Note: the PDK is modified. The flow below ran on IHP SG13G2 with a modified .lib file, in which the cells' delays, pin capacitances and power were randomly rescaled. The results are therefore not those of the original IHP SG13G2. The other PDK files (.lef, .gds, wire RC) are unchanged.

### config.mk
export PLATFORM = ihp-sg13g2
export DESIGN_NAME = stage_mem_dport
export DESIGN_NICKNAME = d
export VERILOG_FILES = /design/src/rtl/stage_mem_dport.sv
export SDC_FILE = /design/constraint.sdc
export NUM_CORES = 1
export LEC_CHECK = 0
export BUFFER_PORTS_ARGS = -buffer_cell sg13g2_buf_2
export CAP_MARGIN = 5
export CORE_MARGIN = 35
export CORE_UTILIZATION = 30
export DETAILED_ROUTE_END_ITERATION = 8
export LIB_FILES = /design/modified/sg13g2_stdcell_typ_1p20V_25C.lib
export PLACE_DENSITY = 0.69
export REMOVE_ABC_BUFFERS = 1
export SLEW_MARGIN = 20
export SYNTH_ARGS = -nofsm -noshare
export SYNTH_HDL_FRONTEND = slang
export SYNTH_SLANG_ARGS = --single-unit
### constraint.sdc
create_clock -name CLK -period 1.45 [get_ports CLK]
set_clock_uncertainty 0.1 [all_clocks]
set_input_delay 0.29 -clock CLK [delete_from_list [all_inputs] [get_ports CLK]]
set_output_delay 0.29 -clock CLK [all_outputs]
set_load 0.01 [all_outputs]
### src/rtl/stage_mem_dport.sv
// Memory stage: issues data-cache requests with the dhit handshake, stalls on misses,
// and owns the MEM/WB pipeline register plus the sticky halt/misalign flags.
module stage_mem_dport #(
  parameter int unsigned WORD_W     = 32,
  parameter int unsigned REGSEL_W   = 5,
  parameter int unsigned STALLCNT_W = 16
) (
  input  logic                  CLK,
  input  logic                  nRST,
  input  logic                  valid_in,
  input  logic [WORD_W-1:0]     aluOut_in,
  input  logic [WORD_W-1:0]     storeData_in,
  input  logic                  memRead_in,
  input  logic                  memWrite_in,
  input  logic                  memtoReg_in,
  input  logic                  regWrite_in,
  input  logic [REGSEL_W-1:0]   regSel_in,
  input  logic                  jal_in,
  input  logic [WORD_W-1:0]     npc_in,
  input  logic                  halt_in,
  input  logic                  dhit,
  input  logic [WORD_W-1:0]     dmemload,
  output logic                  dmemREN,
  output logic                  dmemWEN,
  output logic [WORD_W-1:0]     dmemaddr,
  output logic [WORD_W-1:0]     dmemstore,
  output logic                  mem_stall,
  output logic                  misalign,
  output logic [STALLCNT_W-1:0] stall_cycles,
  output logic                  valid_out,
  output logic [WORD_W-1:0]     npc_out,
  output logic                  jal_out,
  output logic                  regWrite_out,
  output logic [REGSEL_W-1:0]   regSel_out,
  output logic                  memtoReg_out,
  output logic [WORD_W-1:0]     aluOut_out,
  output logic [WORD_W-1:0]     dmemload_out,
  output logic                  halt_out,
  output logic                  halted
);

  typedef enum logic {StIdle, StWait} state_e;

  state_e state_q, state_d;
  logic   is_mem, aligned, memop, misaligned_op, req, accept;

  assign is_mem        = valid_in & (memRead_in | memWrite_in) & ~halted;
  assign aligned       = (aluOut_in[1:0] == 2'b00);
  assign memop         = is_mem & aligned;
  assign misaligned_op = is_mem & ~aligned;
  assign accept        = valid_in & ~halted;

  always_comb begin
    state_d = state_q;
    req     = 1'b0;
    unique case (state_q)
      StIdle: begin
        req = memop;
        if (memop && !dhit) state_d = StWait;
      end
      StWait: begin
        // Upstream is frozen, so the request is rebuilt from the held inputs.
        req = memop;
        if (dhit || !memop) state_d = StIdle;
      end
    endcase
  end

  // Requests are gated by nRST so they drop the instant reset asserts.
  assign dmemREN   = nRST & req & memRead_in;
  assign dmemWEN   = nRST & req & memWrite_in & ~memRead_in;
  assign dmemaddr  = aluOut_in;
  assign dmemstore = storeData_in;
  assign mem_stall = nRST & memop & ~dhit;

  always_ff @(posedge CLK or negedge nRST) begin
    if (!nRST) begin
      state_q      <= StIdle;
      misalign     <= 1'b0;
      stall_cycles <= '0;
      halted       <= 1'b0;
    end else begin
      state_q <= state_d;
      if (misaligned_op) misalign <= 1'b1;
      if (mem_stall && (stall_cycles != {STALLCNT_W{1'b1}})) begin
        stall_cycles <= stall_cycles + 1'b1;
      end
      if (!mem_stall && accept && halt_in) halted <= 1'b1;
    end
  end

  always_ff @(posedge CLK or negedge nRST) begin
    if (!nRST) begin
      valid_out    <= 1'b0;
      npc_out      <= '0;
      jal_out      <= 1'b0;
      regWrite_out <= 1'b0;
      regSel_out   <= '0;
      memtoReg_out <= 1'b0;
      aluOut_out   <= '0;
      dmemload_out <= '0;
      halt_out     <= 1'b0;
    end else if (mem_stall || !accept) begin
      valid_out    <= 1'b0;
      npc_out      <= '0;
      jal_out      <= 1'b0;
      regWrite_out <= 1'b0;
      regSel_out   <= '0;
      memtoReg_out <= 1'b0;
      aluOut_out   <= '0;
      dmemload_out <= '0;
      halt_out     <= 1'b0;
    end else begin
      valid_out    <= 1'b1;
      npc_out      <= npc_in;
      jal_out      <= jal_in;
      regWrite_out <= regWrite_in & ~misaligned_op;
      regSel_out   <= regSel_in;
      memtoReg_out <= memtoReg_in;
      aluOut_out   <= aluOut_in;
      dmemload_out <= (memop && memRead_in && dhit) ? dmemload : '0;
      halt_out     <= halt_in;
    end
  end

endmodule

### ihp-sg13g2_excerpts/config.mk
# From ihp-sg13g2/config.mk (excerpt)
# The design's config.mk overrides what is set with ?=.
export DONT_USE_CELLS += \
sg13g2_lgcp_1 \
sg13g2_sighold \
sg13g2_slgcp_1 \
sg13g2_dfrbp_2
export CORE_MARGIN ?= 17.5
export PLACE_DENSITY ?= 0.65
export MIN_ROUTING_LAYER    ?= Metal2
export MAX_ROUTING_LAYER    ?= Metal5
### ihp-sg13g2_excerpts/tech.lef
# From ihp-sg13g2/lef/sg13g2_tech.lef (excerpt)
LAYER Metal2
  TYPE ROUTING ;
  DIRECTION VERTICAL ;
  PITCH 0.48 ;
  WIDTH 0.20 ;
END Metal2
LAYER Metal3
  TYPE ROUTING ;
  DIRECTION HORIZONTAL ;
  PITCH 0.42 ;
  WIDTH 0.20 ;
END Metal3
LAYER Metal4
  TYPE ROUTING ;
  DIRECTION VERTICAL ;
  PITCH 0.48 ;
  WIDTH 0.20 ;
END Metal4
LAYER Metal5
  TYPE ROUTING ;
  DIRECTION HORIZONTAL ;
  PITCH 0.42 ;
  WIDTH 0.20 ;
END Metal5
# From ihp-sg13g2/lef/sg13g2_stdcell.lef (excerpt)
SITE CoreSite
  CLASS CORE ;
  SIZE 0.48 BY 3.78 ;
END CoreSite
### ihp-sg13g2_excerpts/setRC.tcl
# From ihp-sg13g2/setRC.tcl (excerpt)
# kohm/um and pF/um, for estimates until the routed wires are extracted.
set_layer_rc -layer Metal2 -resistance 2.53519E-03 -capacitance 1.69121E-04
set_layer_rc -layer Metal3 -resistance 1.54329E-03 -capacitance 1.82832E-04
set_layer_rc -layer Metal4 -resistance 6.31424E-04 -capacitance 1.66454E-04
set_layer_rc -layer Metal5 -resistance 6.84051E-04 -capacitance 8.57431E-05
set_wire_rc -signal -resistance 2.07259E-03 -capacitance 1.73072E-04
set_wire_rc -clock -resistance 2.48603E-03 -capacitance 1.44812E-04
### ihp-sg13g2_excerpts/modified/cells.lib
/* modified .lib (not the original values) */
/* Excerpt of the modified library that the flow read. Cells: for some kinds of gate, the type with
   the most instances after synthesis. It also covers part of the worst setup path after layout.
   Delay tables are given for some arcs of that path, cut to the rows and columns near its slews and
   loads. Further tables are examples, with their first few index points only. Other cells,
   attributes and tables are omitted. */
/* /design/modified/sg13g2_stdcell_typ_1p20V_25C.lib (modified) */
library (sg13g2_stdcell_typ_1p20V_25C) {
  delay_model : table_lookup;
  capacitive_load_unit (1,pf);
  leakage_power_unit : "1pW";
  time_unit : "1ns";
  voltage_unit : "1V";
  nom_voltage : 1.2;
  power_lut_template (POWER_7x7ds1) {
    variable_1 : input_transition_time;
    variable_2 : total_output_net_capacitance;
  }
  lu_table_template (TIMING_DELAY_7x7ds1) {
    variable_1 : input_net_transition;
    variable_2 : total_output_net_capacitance;
  }
  power_lut_template (passive_POWER_7x1ds1) {
    variable_1 : input_transition_time;
  }
  cell (sg13g2_a21oi_1) {
    area : 9.072;
    cell_leakage_power : 248.415;
    pin (Y) {
      direction : "output";
      function : "!((A1*A2)+B1)";
      timing () {
        related_pin : "A1";
        timing_sense : negative_unate;
        timing_type : combinational;
        cell_rise (TIMING_DELAY_7x7ds1) {
          index_1 ("0.0186, 0.0966, 0.174");
          index_2 ("0.001, 0.0234, 0.039");
          values ( \
            "0.0487866, 0.185851, 0.279485", \
            "0.0755537, 0.219608, 0.313684", \
            "0.0902061, 0.24799, 0.343262" \
          );
        }
      }
    }
    pin (A1) {
      direction : "input";
      capacitance : 0.0029235;
      rise_capacitance : 0.00289634;
      fall_capacitance : 0.00295066;
    }
    pin (A2) {
      direction : "input";
      capacitance : 0.00295801;
      rise_capacitance : 0.00300295;
      fall_capacitance : 0.00291307;
    }
    pin (B1) {
      direction : "input";
      capacitance : 0.00279194;
      rise_capacitance : 0.00286034;
      fall_capacitance : 0.00272356;
    }
  }
  cell (sg13g2_and2_1) {
    area : 9.072;
    cell_leakage_power : 255.955;
    pin (X) {
      direction : "output";
      function : "(A*B)";
      timing () {
        related_pin : "A";
        timing_sense : positive_unate;
        timing_type : combinational;
        cell_rise (TIMING_DELAY_7x7ds1) {
          index_1 ("0.0186, 0.0966");
          index_2 ("0.001, 0.0234");
          values ( \
            "0.078894, 0.160748", \
            "0.1172, 0.200212" \
          );
        }
      }
      internal_power () {
        related_pin : "B";
        rise_power (POWER_7x7ds1) {
          index_1 ("0.0186, 0.0966, 0.174");
          index_2 ("0.001, 0.0234, 0.039");
          values ( \
            "0.00548293, 0.00576533, 0.00576698", \
            "0.00530995, 0.00556275, 0.00563034", \
            "0.00527844, 0.00548916, 0.00551356" \
          );
        }
      }
    }
    pin (A) {
      direction : "input";
      capacitance : 0.00358501;
      rise_capacitance : 0.00358756;
      fall_capacitance : 0.00358244;
    }
    pin (B) {
      direction : "input";
      capacitance : 0.00357593;
      rise_capacitance : 0.00365119;
      fall_capacitance : 0.00350066;
    }
  }
  cell (sg13g2_buf_1) {
    area : 7.2576;
    cell_leakage_power : 143.412;
    pin (X) {
      direction : "output";
      function : "A";
      internal_power () {
        related_pin : "A";
        rise_power (POWER_7x7ds1) {
          index_1 ("0.0186, 0.0966");
          index_2 ("0.001, 0.0234, 0.039");
          values ( \
            "0.00445725, 0.00477705, 0.00476883", \
            "0.00424558, 0.00450771, 0.00456761" \
          );
        }
      }
    }
    pin (A) {
      direction : "input";
      capacitance : 0.00269343;
      rise_capacitance : 0.00272835;
      fall_capacitance : 0.00265852;
    }
  }
  cell (sg13g2_buf_4) {
    area : 14.5152;
    pin (X) {
      direction : "output";
      function : "A";
      timing () {
        related_pin : "A";
        timing_sense : positive_unate;
        timing_type : combinational;
        cell_fall (TIMING_DELAY_7x7ds1) {
          index_1 ("0.0186, 0.0966, 0.174");
          index_2 ("0.001, 0.0936");
          values ( \
            "0.0549512, 0.111448", \
            "0.0878637, 0.145248", \
            "0.109582, 0.168802" \
          );
        }
      }
    }
    pin (A) {
      direction : "input";
      capacitance : 0.00440556;
      rise_capacitance : 0.00459245;
      fall_capacitance : 0.00421868;
    }
  }
  cell (sg13g2_buf_8) {
    area : 23.5872;
    pin (X) {
      direction : "output";
      function : "A";
      timing () {
        related_pin : "A";
        timing_sense : positive_unate;
        timing_type : combinational;
        cell_rise (TIMING_DELAY_7x7ds1) {
          index_1 ("0.0186, 0.0966");
          index_2 ("0.001, 0.1872");
          values ( \
            "0.049166, 0.113266", \
            "0.0824371, 0.147572" \
          );
        }
      }
    }
    pin (A) {
      direction : "input";
      capacitance : 0.0101933;
      rise_capacitance : 0.0103635;
      fall_capacitance : 0.010023;
    }
  }
  cell (sg13g2_dfrbpq_1) {
    area : 48.9888;
    cell_leakage_power : 975.086;
    pin (Q) {
      direction : "output";
      function : "IQ";
    }
    pin (CLK) {
      direction : "input";
      capacitance : 0.00368367;
      rise_capacitance : 0.00394924;
      fall_capacitance : 0.00337385;
      internal_power () {
        rise_power (passive_POWER_7x1ds1) {
          index_1 ("0.0186, 0.0966, 0.174");
          values ( \
            "0.0079537, 0.00767556, 0.00769457" \
          );
        }
      }
    }
    pin (D) {
      direction : "input";
      capacitance : 0.00188809;
      rise_capacitance : 0.00187467;
      fall_capacitance : 0.00190153;
    }
    pin (RESET_B) {
      direction : "input";
      capacitance : 0.00676526;
      rise_capacitance : 0.00677846;
      fall_capacitance : 0.00675425;
    }
    ff (IQ,IQN) {
      clear : "RESET_B'";
      clocked_on : "CLK";
      next_state : "D";
    }
  }
  cell (sg13g2_dfrbpq_2) {
    area : 50.8032;
    pin (Q) {
      direction : "output";
      function : "IQ";
      timing () {
        related_pin : "CLK";
        timing_sense : non_unate;
        timing_type : rising_edge;
        cell_fall (TIMING_DELAY_7x7ds1) {
          index_1 ("0.0186, 0.0966");
          index_2 ("0.001, 0.0468");
          values ( \
            "0.168464, 0.231461", \
            "0.206417, 0.269341" \
          );
        }
      }
    }
    pin (CLK) {
      direction : "input";
      capacitance : 0.00369615;
      rise_capacitance : 0.00396216;
      fall_capacitance : 0.00338579;
    }
    pin (D) {
      direction : "input";
      capacitance : 0.00189296;
      rise_capacitance : 0.00187973;
      fall_capacitance : 0.00190621;
    }
    pin (RESET_B) {
      direction : "input";
      capacitance : 0.00682386;
      rise_capacitance : 0.00683764;
      fall_capacitance : 0.00681238;
    }
    ff (IQ,IQN) {
      clear : "RESET_B'";
      clocked_on : "CLK";
      next_state : "D";
    }
  }
  cell (sg13g2_inv_1) {
    area : 5.4432;
    cell_leakage_power : 83.1642;
    pin (Y) {
      direction : "output";
      function : "!(A)";
    }
    pin (A) {
      direction : "input";
      capacitance : 0.00341227;
      rise_capacitance : 0.00347385;
      fall_capacitance : 0.00335069;
    }
  }
  cell (sg13g2_inv_8) {
    area : 18.144;
    pin (Y) {
      direction : "output";
      function : "!(A)";
      timing () {
        related_pin : "A";
        timing_sense : negative_unate;
        timing_type : combinational;
        cell_rise (TIMING_DELAY_7x7ds1) {
          index_1 ("0.0186, 0.0966");
          index_2 ("0.001, 0.1872");
          values ( \
            "0.0142086, 0.0736263", \
            "0.0261432, 0.110503" \
          );
        }
      }
    }
    pin (A) {
      direction : "input";
      capacitance : 0.0267163;
      rise_capacitance : 0.027194;
      fall_capacitance : 0.0262387;
    }
  }
  cell (sg13g2_mux2_1) {
    area : 18.144;
    cell_leakage_power : 347.338;
    pin (X) {
      direction : "output";
      function : "(!S*A0)+(S*A1)";
      timing () {
        related_pin : "A0";
        timing_sense : positive_unate;
        timing_type : combinational;
        cell_rise (TIMING_DELAY_7x7ds1) {
          index_1 ("0.0186, 0.0966");
          index_2 ("0.001, 0.0234, 0.039");
          values ( \
            "0.06221, 0.117818, 0.152772", \
            "0.0901744, 0.146045, 0.181074" \
          );
        }
      }
    }
    pin (A0) {
      direction : "input";
      capacitance : 0.00367033;
      rise_capacitance : 0.00372637;
      fall_capacitance : 0.00361427;
    }
    pin (A1) {
      direction : "input";
      capacitance : 0.00380769;
      rise_capacitance : 0.00386351;
      fall_capacitance : 0.00375186;
    }
    pin (S) {
      direction : "input";
      capacitance : 0.00666641;
      rise_capacitance : 0.0067275;
      fall_capacitance : 0.00660532;
    }
  }
  cell (sg13g2_nand2_1) {
    area : 7.2576;
    cell_leakage_power : 165.741;
    pin (Y) {
      direction : "output";
      function : "!(A*B)";
    }
    pin (A) {
      direction : "input";
      capacitance : 0.00300137;
      rise_capacitance : 0.00304475;
      fall_capacitance : 0.00295799;
    }
    pin (B) {
      direction : "input";
      capacitance : 0.00309724;
      rise_capacitance : 0.00321987;
      fall_capacitance : 0.00297461;
    }
  }
  cell (sg13g2_nand2b_2) {
    area : 14.5152;
    pin (Y) {
      direction : "output";
      function : "!(!A_N*B)";
      timing () {
        related_pin : "A_N";
        timing_sense : positive_unate;
        timing_type : combinational;
        cell_fall (TIMING_DELAY_7x7ds1) {
          index_1 ("0.0186, 0.0966");
          index_2 ("0.001, 0.0468");
          values ( \
            "0.0690552, 0.154351", \
            "0.100357, 0.185837" \
          );
        }
      }
    }
    pin (A_N) {
      direction : "input";
      capacitance : 0.00228767;
      rise_capacitance : 0.00232137;
      fall_capacitance : 0.00225397;
    }
    pin (B) {
      direction : "input";
      capacitance : 0.00584029;
      rise_capacitance : 0.00593672;
      fall_capacitance : 0.00574386;
    }
  }
  cell (sg13g2_nor3_1) {
    area : 9.072;
    cell_leakage_power : 251.973;
    pin (Y) {
      direction : "output";
      function : "!(A+B+C)";
      timing () {
        related_pin : "A";
        timing_sense : negative_unate;
        timing_type : combinational;
        cell_rise (TIMING_DELAY_7x7ds1) {
          index_1 ("0.0186, 0.0966, 0.174");
          index_2 ("0.001, 0.0234");
          values ( \
            "0.0652516, 0.234262", \
            "0.086989, 0.257536", \
            "0.10019, 0.275981" \
          );
        }
      }
    }
    pin (A) {
      direction : "input";
      capacitance : 0.00406482;
      rise_capacitance : 0.00400968;
      fall_capacitance : 0.00411996;
    }
    pin (B) {
      direction : "input";
      capacitance : 0.00408005;
      rise_capacitance : 0.00406708;
      fall_capacitance : 0.00409304;
    }
    pin (C) {
      direction : "input";
      capacitance : 0.00391333;
      rise_capacitance : 0.00401784;
      fall_capacitance : 0.00380881;
    }
  }
  cell (sg13g2_o21ai_1) {
    area : 9.072;
    cell_leakage_power : 216.554;
    pin (Y) {
      direction : "output";
      function : "!((A1+A2)*B1)";
      timing () {
        related_pin : "A1";
        timing_sense : negative_unate;
        timing_type : combinational;
        cell_rise (TIMING_DELAY_7x7ds1) {
          index_1 ("0.0186, 0.0966, 0.174");
          index_2 ("0.001, 0.0234");
          values ( \
            "0.0748625, 0.250462", \
            "0.10679, 0.286756", \
            "0.12755, 0.317817" \
          );
        }
      }
    }
    pin (A1) {
      direction : "input";
      capacitance : 0.00401214;
      rise_capacitance : 0.00412237;
      fall_capacitance : 0.00390191;
    }
    pin (A2) {
      direction : "input";
      capacitance : 0.00397531;
      rise_capacitance : 0.00419777;
      fall_capacitance : 0.00375286;
    }
    pin (B1) {
      direction : "input";
      capacitance : 0.00381946;
      rise_capacitance : 0.00392655;
      fall_capacitance : 0.00371237;
    }
  }
  cell (sg13g2_or3_1) {
    area : 12.7008;
    cell_leakage_power : 176.788;
    pin (X) {
      direction : "output";
      function : "(A+B+C)";
    }
    pin (A) {
      direction : "input";
      capacitance : 0.00373569;
      rise_capacitance : 0.00375093;
      fall_capacitance : 0.00372047;
    }
    pin (B) {
      direction : "input";
      capacitance : 0.00363979;
      rise_capacitance : 0.00369271;
      fall_capacitance : 0.00358687;
    }
    pin (C) {
      direction : "input";
      capacitance : 0.00346044;
      rise_capacitance : 0.00359912;
      fall_capacitance : 0.00332176;
    }
  }
  cell (sg13g2_or4_1) {
    area : 14.5152;
    pin (X) {
      direction : "output";
      function : "(A+B+C+D)";
      timing () {
        related_pin : "D";
        timing_sense : positive_unate;
        timing_type : combinational;
        cell_fall (TIMING_DELAY_7x7ds1) {
          index_1 ("0.0186, 0.0966, 0.174");
          index_2 ("0.001, 0.0234");
          values ( \
            "0.137903, 0.22289", \
            "0.163244, 0.248579", \
            "0.186737, 0.272463" \
          );
        }
      }
    }
    pin (A) {
      direction : "input";
      capacitance : 0.0037265;
      rise_capacitance : 0.00374547;
      fall_capacitance : 0.00370754;
    }
    pin (B) {
      direction : "input";
      capacitance : 0.0035959;
      rise_capacitance : 0.00364644;
      fall_capacitance : 0.00354537;
    }
    pin (C) {
      direction : "input";
      capacitance : 0.00354872;
      rise_capacitance : 0.00362213;
      fall_capacitance : 0.00347532;
    }
    pin (D) {
      direction : "input";
      capacitance : 0.0034305;
      rise_capacitance : 0.00358066;
      fall_capacitance : 0.00328033;
    }
  }
  cell (sg13g2_xor2_1) {
    area : 14.5152;
    cell_leakage_power : 367.786;
    pin (X) {
      direction : "output";
      function : "(A^B)";
      timing () {
        related_pin : "A";
        timing_sense : non_unate;
        timing_type : combinational;
        cell_rise (TIMING_DELAY_7x7ds1) {
          index_1 ("0.0186, 0.0966");
          index_2 ("0.001, 0.0234, 0.039");
          values ( \
            "0.0411083, 0.133467, 0.196723", \
            "0.0611377, 0.156637, 0.220099" \
          );
        }
      }
    }
    pin (A) {
      direction : "input";
      capacitance : 0.00614744;
      rise_capacitance : 0.00622061;
      fall_capacitance : 0.00607426;
    }
    pin (B) {
      direction : "input";
      capacitance : 0.0054951;
      rise_capacitance : 0.00558194;
      fall_capacitance : 0.00540826;
    }
  }
}
# results with the modified .lib
# Cells and area after synthesis, for the excerpt's cell types
# synth_cell_usage
cell_type	count	total_area_um2
dfrbpq_1	124	6074.6
and2_1	108	979.8
buf_1	65	471.7
buf_8	9	212.3
nand2_1	9	65.3
mux2_1	8	145.2
a21oi_1	6	54.4
o21ai_1	6	54.4
nor3_1	5	45.4
inv_1	4	21.8
or3_1	2	25.4
inv_8	1	18.1
buf_4	1	14.5
nand2b_2	1	14.5
or4_1	1	14.5
xor2_1	1	14.5
other types (13)	37	393.7
total	388	8620.2

# Cell delays on the worst setup path of the routed design
# Loads are pin plus wire capacitance. Wire resistance can move a delay away from a plain table lookup.
# layout_launch
kind	register -> output
launch_clock_arrival_ns	0.3328
# layout_path_arcs
cell_type	arc	edges	wire_delay_in_ns	input_transition_ns	load_pF	cell_delay_ns
dfrbpq_2	CLK -> Q	rise -> fall	0.0000	0.0207	0.0152	0.1889
nand2b_2	A_N -> Y	fall -> fall	0.0001	0.0365	0.0159	0.1039
or4_1	D -> X	fall -> fall	0.0004	0.0494	0.0055	0.1652
buf_4	A -> X	fall -> fall	0.0000	0.0477	0.0327	0.0865
inv_8	A -> Y	fall -> rise	0.0004	0.0344	0.0581	0.0352
buf_8	A -> X	rise -> rise	0.0029	0.0339	0.0190	0.0618
# layout_capture
t_arrival_ns	0.9785
required_ns	1.0600
path_slack_ns	0.0815

# results with the modified .lib
==> flow_summary_export.csv <==
group,metric,value,unit
routing,vias,3996,
timing,clock.fmax,731,MHz
timing,drv_fanout,1,
power_and_ir_drop,finalPower,0.00818,W
grt,grt_pass1_wl,40000,um
place,dpl.hpwl,22800,um
clock_network,numCtsBuffers,49,
logic_synthesis,ys_seq_area_share,70.5,%
timing,layout_worst_path_cycle_share,94.4,%
clock_network,cts_root_buf,"buf_8",
die,start_util,30.6,%
routing,totalWireLength,29700,um
place,gp_congestion,0.625,
timing,rsz0062_at_grt,"false",
power_and_ir_drop,p_leak,1570,nW
worst_setup_path,startpoint_type,"flop",
clock_network,clockBufferDepth,3,
logic_synthesis,synth_xor_area_share,0.168,%
die,die-area,57400,um^2
die,io_pins,334,
routing,viasPerCell,5.20,
logic_synthesis,synth-compound-area-share,1.68,%
finish,fin_util,49.1,%
routing,wl_per_cell,38.6,um
finish,diodes,0,
die,core,28200,um^2
worst_setup_path,crit_fanout,7,
min_path,hp-class,"primary input to flop",
grt,antenna_found_initial,0,
worst_setup_path,cp_data_required_time,1.06,ns
logic_synthesis,syn_inst,388,
routing,drc_errors,0,
finish,areaGrowthSynthToFinish,60.5,%
timing,slew_viol_final,0,
timing,setup_tns,0,ns
die,rows,44,
clock_network,clk_latency,0.34,ns
routing,drt_iter0_drc,209,
run,max_cap_violations,0,
logic_synthesis,synth_mux_area_share,1.68,%
timing,setup_viol,0,
logic_synthesis,avgSynthCellArea,22.2,um^2
logic_synthesis,synth_area,8620,um^2
logic_synthesis,yosysUniqueCellTypes,29,
finish,nets,910,
grt,grt_use_total,6.65,%
worst_setup_path,end_kind,"output port",
die,die_w,240,um
timing,period_minus_slack,1.37,ns
finish,postLayoutCellArea,13800,um^2
place,numPortBuffers,269,
logic_synthesis,synth_simple_gate_area_share,17.0,%
routing,first_pass_iters,4,
logic_synthesis,synth_comb_area_leader,"simple AND/OR/NAND/NOR gates",
logic_synthesis,ys_seq_elements,124,
routing,antenna_left,0,
worst_setup_path,cp.arrival,0.98,ns
logic_synthesis,yosysWarnings,1,
outcome,status,"complete, but fails checks",
timing,timing.hold.ws,0.0181,ns
timing,hold_viol,0,
outcome,violations,"fanout limit",
grt,grt_max_degree,17,
power_and_ir_drop,powerDensity,591,nW/um^2
die,nWellTaps,0,
clock_network,cts.reportedPaths.clkPinSlew,0.02,ns
worst_setup_path,criticalPathCategory,"flop to output port",
timing,worst_pin_slew,0.258,ns
timing,slew_headroom,89.7,%
finish,drive_gt1_share,45.0,%
place,place_area,10800,um^2
clock_network,htree_levels,5,
power_and_ir_drop,ir_drop,4.72,mV
grt,grt_overflow,0,
clock_network,clock-sinks,124,
grt,grt_pass1_vias,4190,
clock_network,tritoncts,"done",
die,fp.dieH,240,um
cells by family after synthesis:
group	after synthesis
muxes	8
xor gates and xnor gates	1
DFF	124
and+or+nand+nor	156
AOI/OAI and AO/OA	15
buffers and inverters	84
through the flow:
step	cells	worst slack [ns]
after floorplan	309	-1.18
after global placement	626	-0.0624
after detailed placement	626	-0.0928
after CTS	761	0.0346
after global routing	769	0.00295
final	769	0.0815
registers in the layout (all words and copies together) (netlist names), 5 cells and up:
register / cells
npc_out: 32
regSel_out: 5
stall_cycles: 16
dmemload_out: 32
aluOut_out: 32
worst max-delay path, cell delays in order (launching register included):
cell and delay, ns:
dfrbpq_2 0.19, nand2b_2 0.10, or4_1 0.17, buf_4 0.09, inv_8 0.04, buf_8 0.06
layer usage:
| metal | global-route usage (%) | wire [um] | up-vias |
|---|---|---|---|
| Metal1 | - | - | 2040 |
| Metal2 | 16.7 | 16400 | 1854 |
| Metal3 | 10.5 | 12600 | 94 |
| Metal4 | 0.0593 | 619 | 8 |
| Metal5 | 0 | 95 | - |
cell type report:
type | instances | area, um^2
clock inverter | 4 | 21.8
inverter | 5 | 39.9
timing repair buffer | 407 | 4410
multi-input combinational | 180 | 1790
sequential | 124 | 6080
fill | 1512 | 14300
clock buffer | 49 | 1500
cell usage after synthesis:
cell type / number / area (um^2)
dfrbpq_1: 124 / 6070
and2_1: 108 / 980
buf_1: 65 / 472
buf_8: 9 / 212
nand2_1: 9 / 65.3
mux2_1: 8 / 145
nand3_1: 7 / 63.5
a21oi_1: 6 / 54.4
o21ai_1: 6 / 54.4
and3_1: 5 / 63.5
nor3_1: 5 / 45.4
and4_1: 4 / 58.1
buf_2: 4 / 36.3
inv_1: 4 / 21.8
nand2b_1: 3 / 27.2
nand4_1: 3 / 32.7
nor2_1: 3 / 21.8
a21o_1: 2 / 25.4
nand3b_1: 2 / 25.4
or3_1: 2 / 25.4
a22oi_1: 1 / 10.8
buf_4: 1 / 14.5
inv_8: 1 / 18.1
nand2b_2: 1 / 14.5
nor2b_1: 1 / 9.07
nor4_1: 1 / 10.9
or2_1: 1 / 9.07
or4_1: 1 / 14.5
xor2_1: 1 / 14.5
worst paths after layout:
path                                             startpoint                     endpoint  slack (ns)  depth (start not counted)
worst max-delay path                     halted$_DFFE_PN0P_                    mem_stall        0.08                          5
min in group asynchronous                              nRST         misalign$_DFFE_PN0P_        0.16                          2
max in group asynchronous                              nRST      regSel_out[2]$_DFF_PN0_        0.41                          5
worst min-delay path                             npc_in[23]        npc_out[23]$_DFF_PN0_        0.02                          2
worst max register to register  stall_cycles[0]$_DFFE_PN0P_  stall_cycles[6]$_DFFE_PN0P_        0.17                          4
worst min register to register         misalign$_DFFE_PN0P_         misalign$_DFFE_PN0P_        0.17                          1
power by group:
group          switching [W]  total (W)  internal, W
Sequential         0.0000373    0.00349      0.00346
Clock                0.00151    0.00406      0.00256
Combinational       0.000324   0.000624     0.000300
layout by cell type (no fill, tap or decap), types with 3 or more instances in the layout:
master,n
a21oi_1,6
and2_1,108
and3_1,5
and4_1,4
buf_1,25
buf_16,16
buf_2,277
buf_4,12
buf_8,36
dfrbpq_1,123
dlygate4sd3_1,90
inv_1,8
mux2_1,8
nand2_1,9
nand2b_1,3
nand3_1,7
nand4_1,3
nor3_1,5
o21ai_1,6
what timing repair did:
action                                  in CTS  in global routing
pin swaps                                    1                  0
endpoints found under the hold margin       82                  8
resized for setup                            1                  3
hold buffers                                82                  8
setup buffers                                1                  0
endpoints found under the setup margin       1                 45
Power figures use the tool's default switching activity.
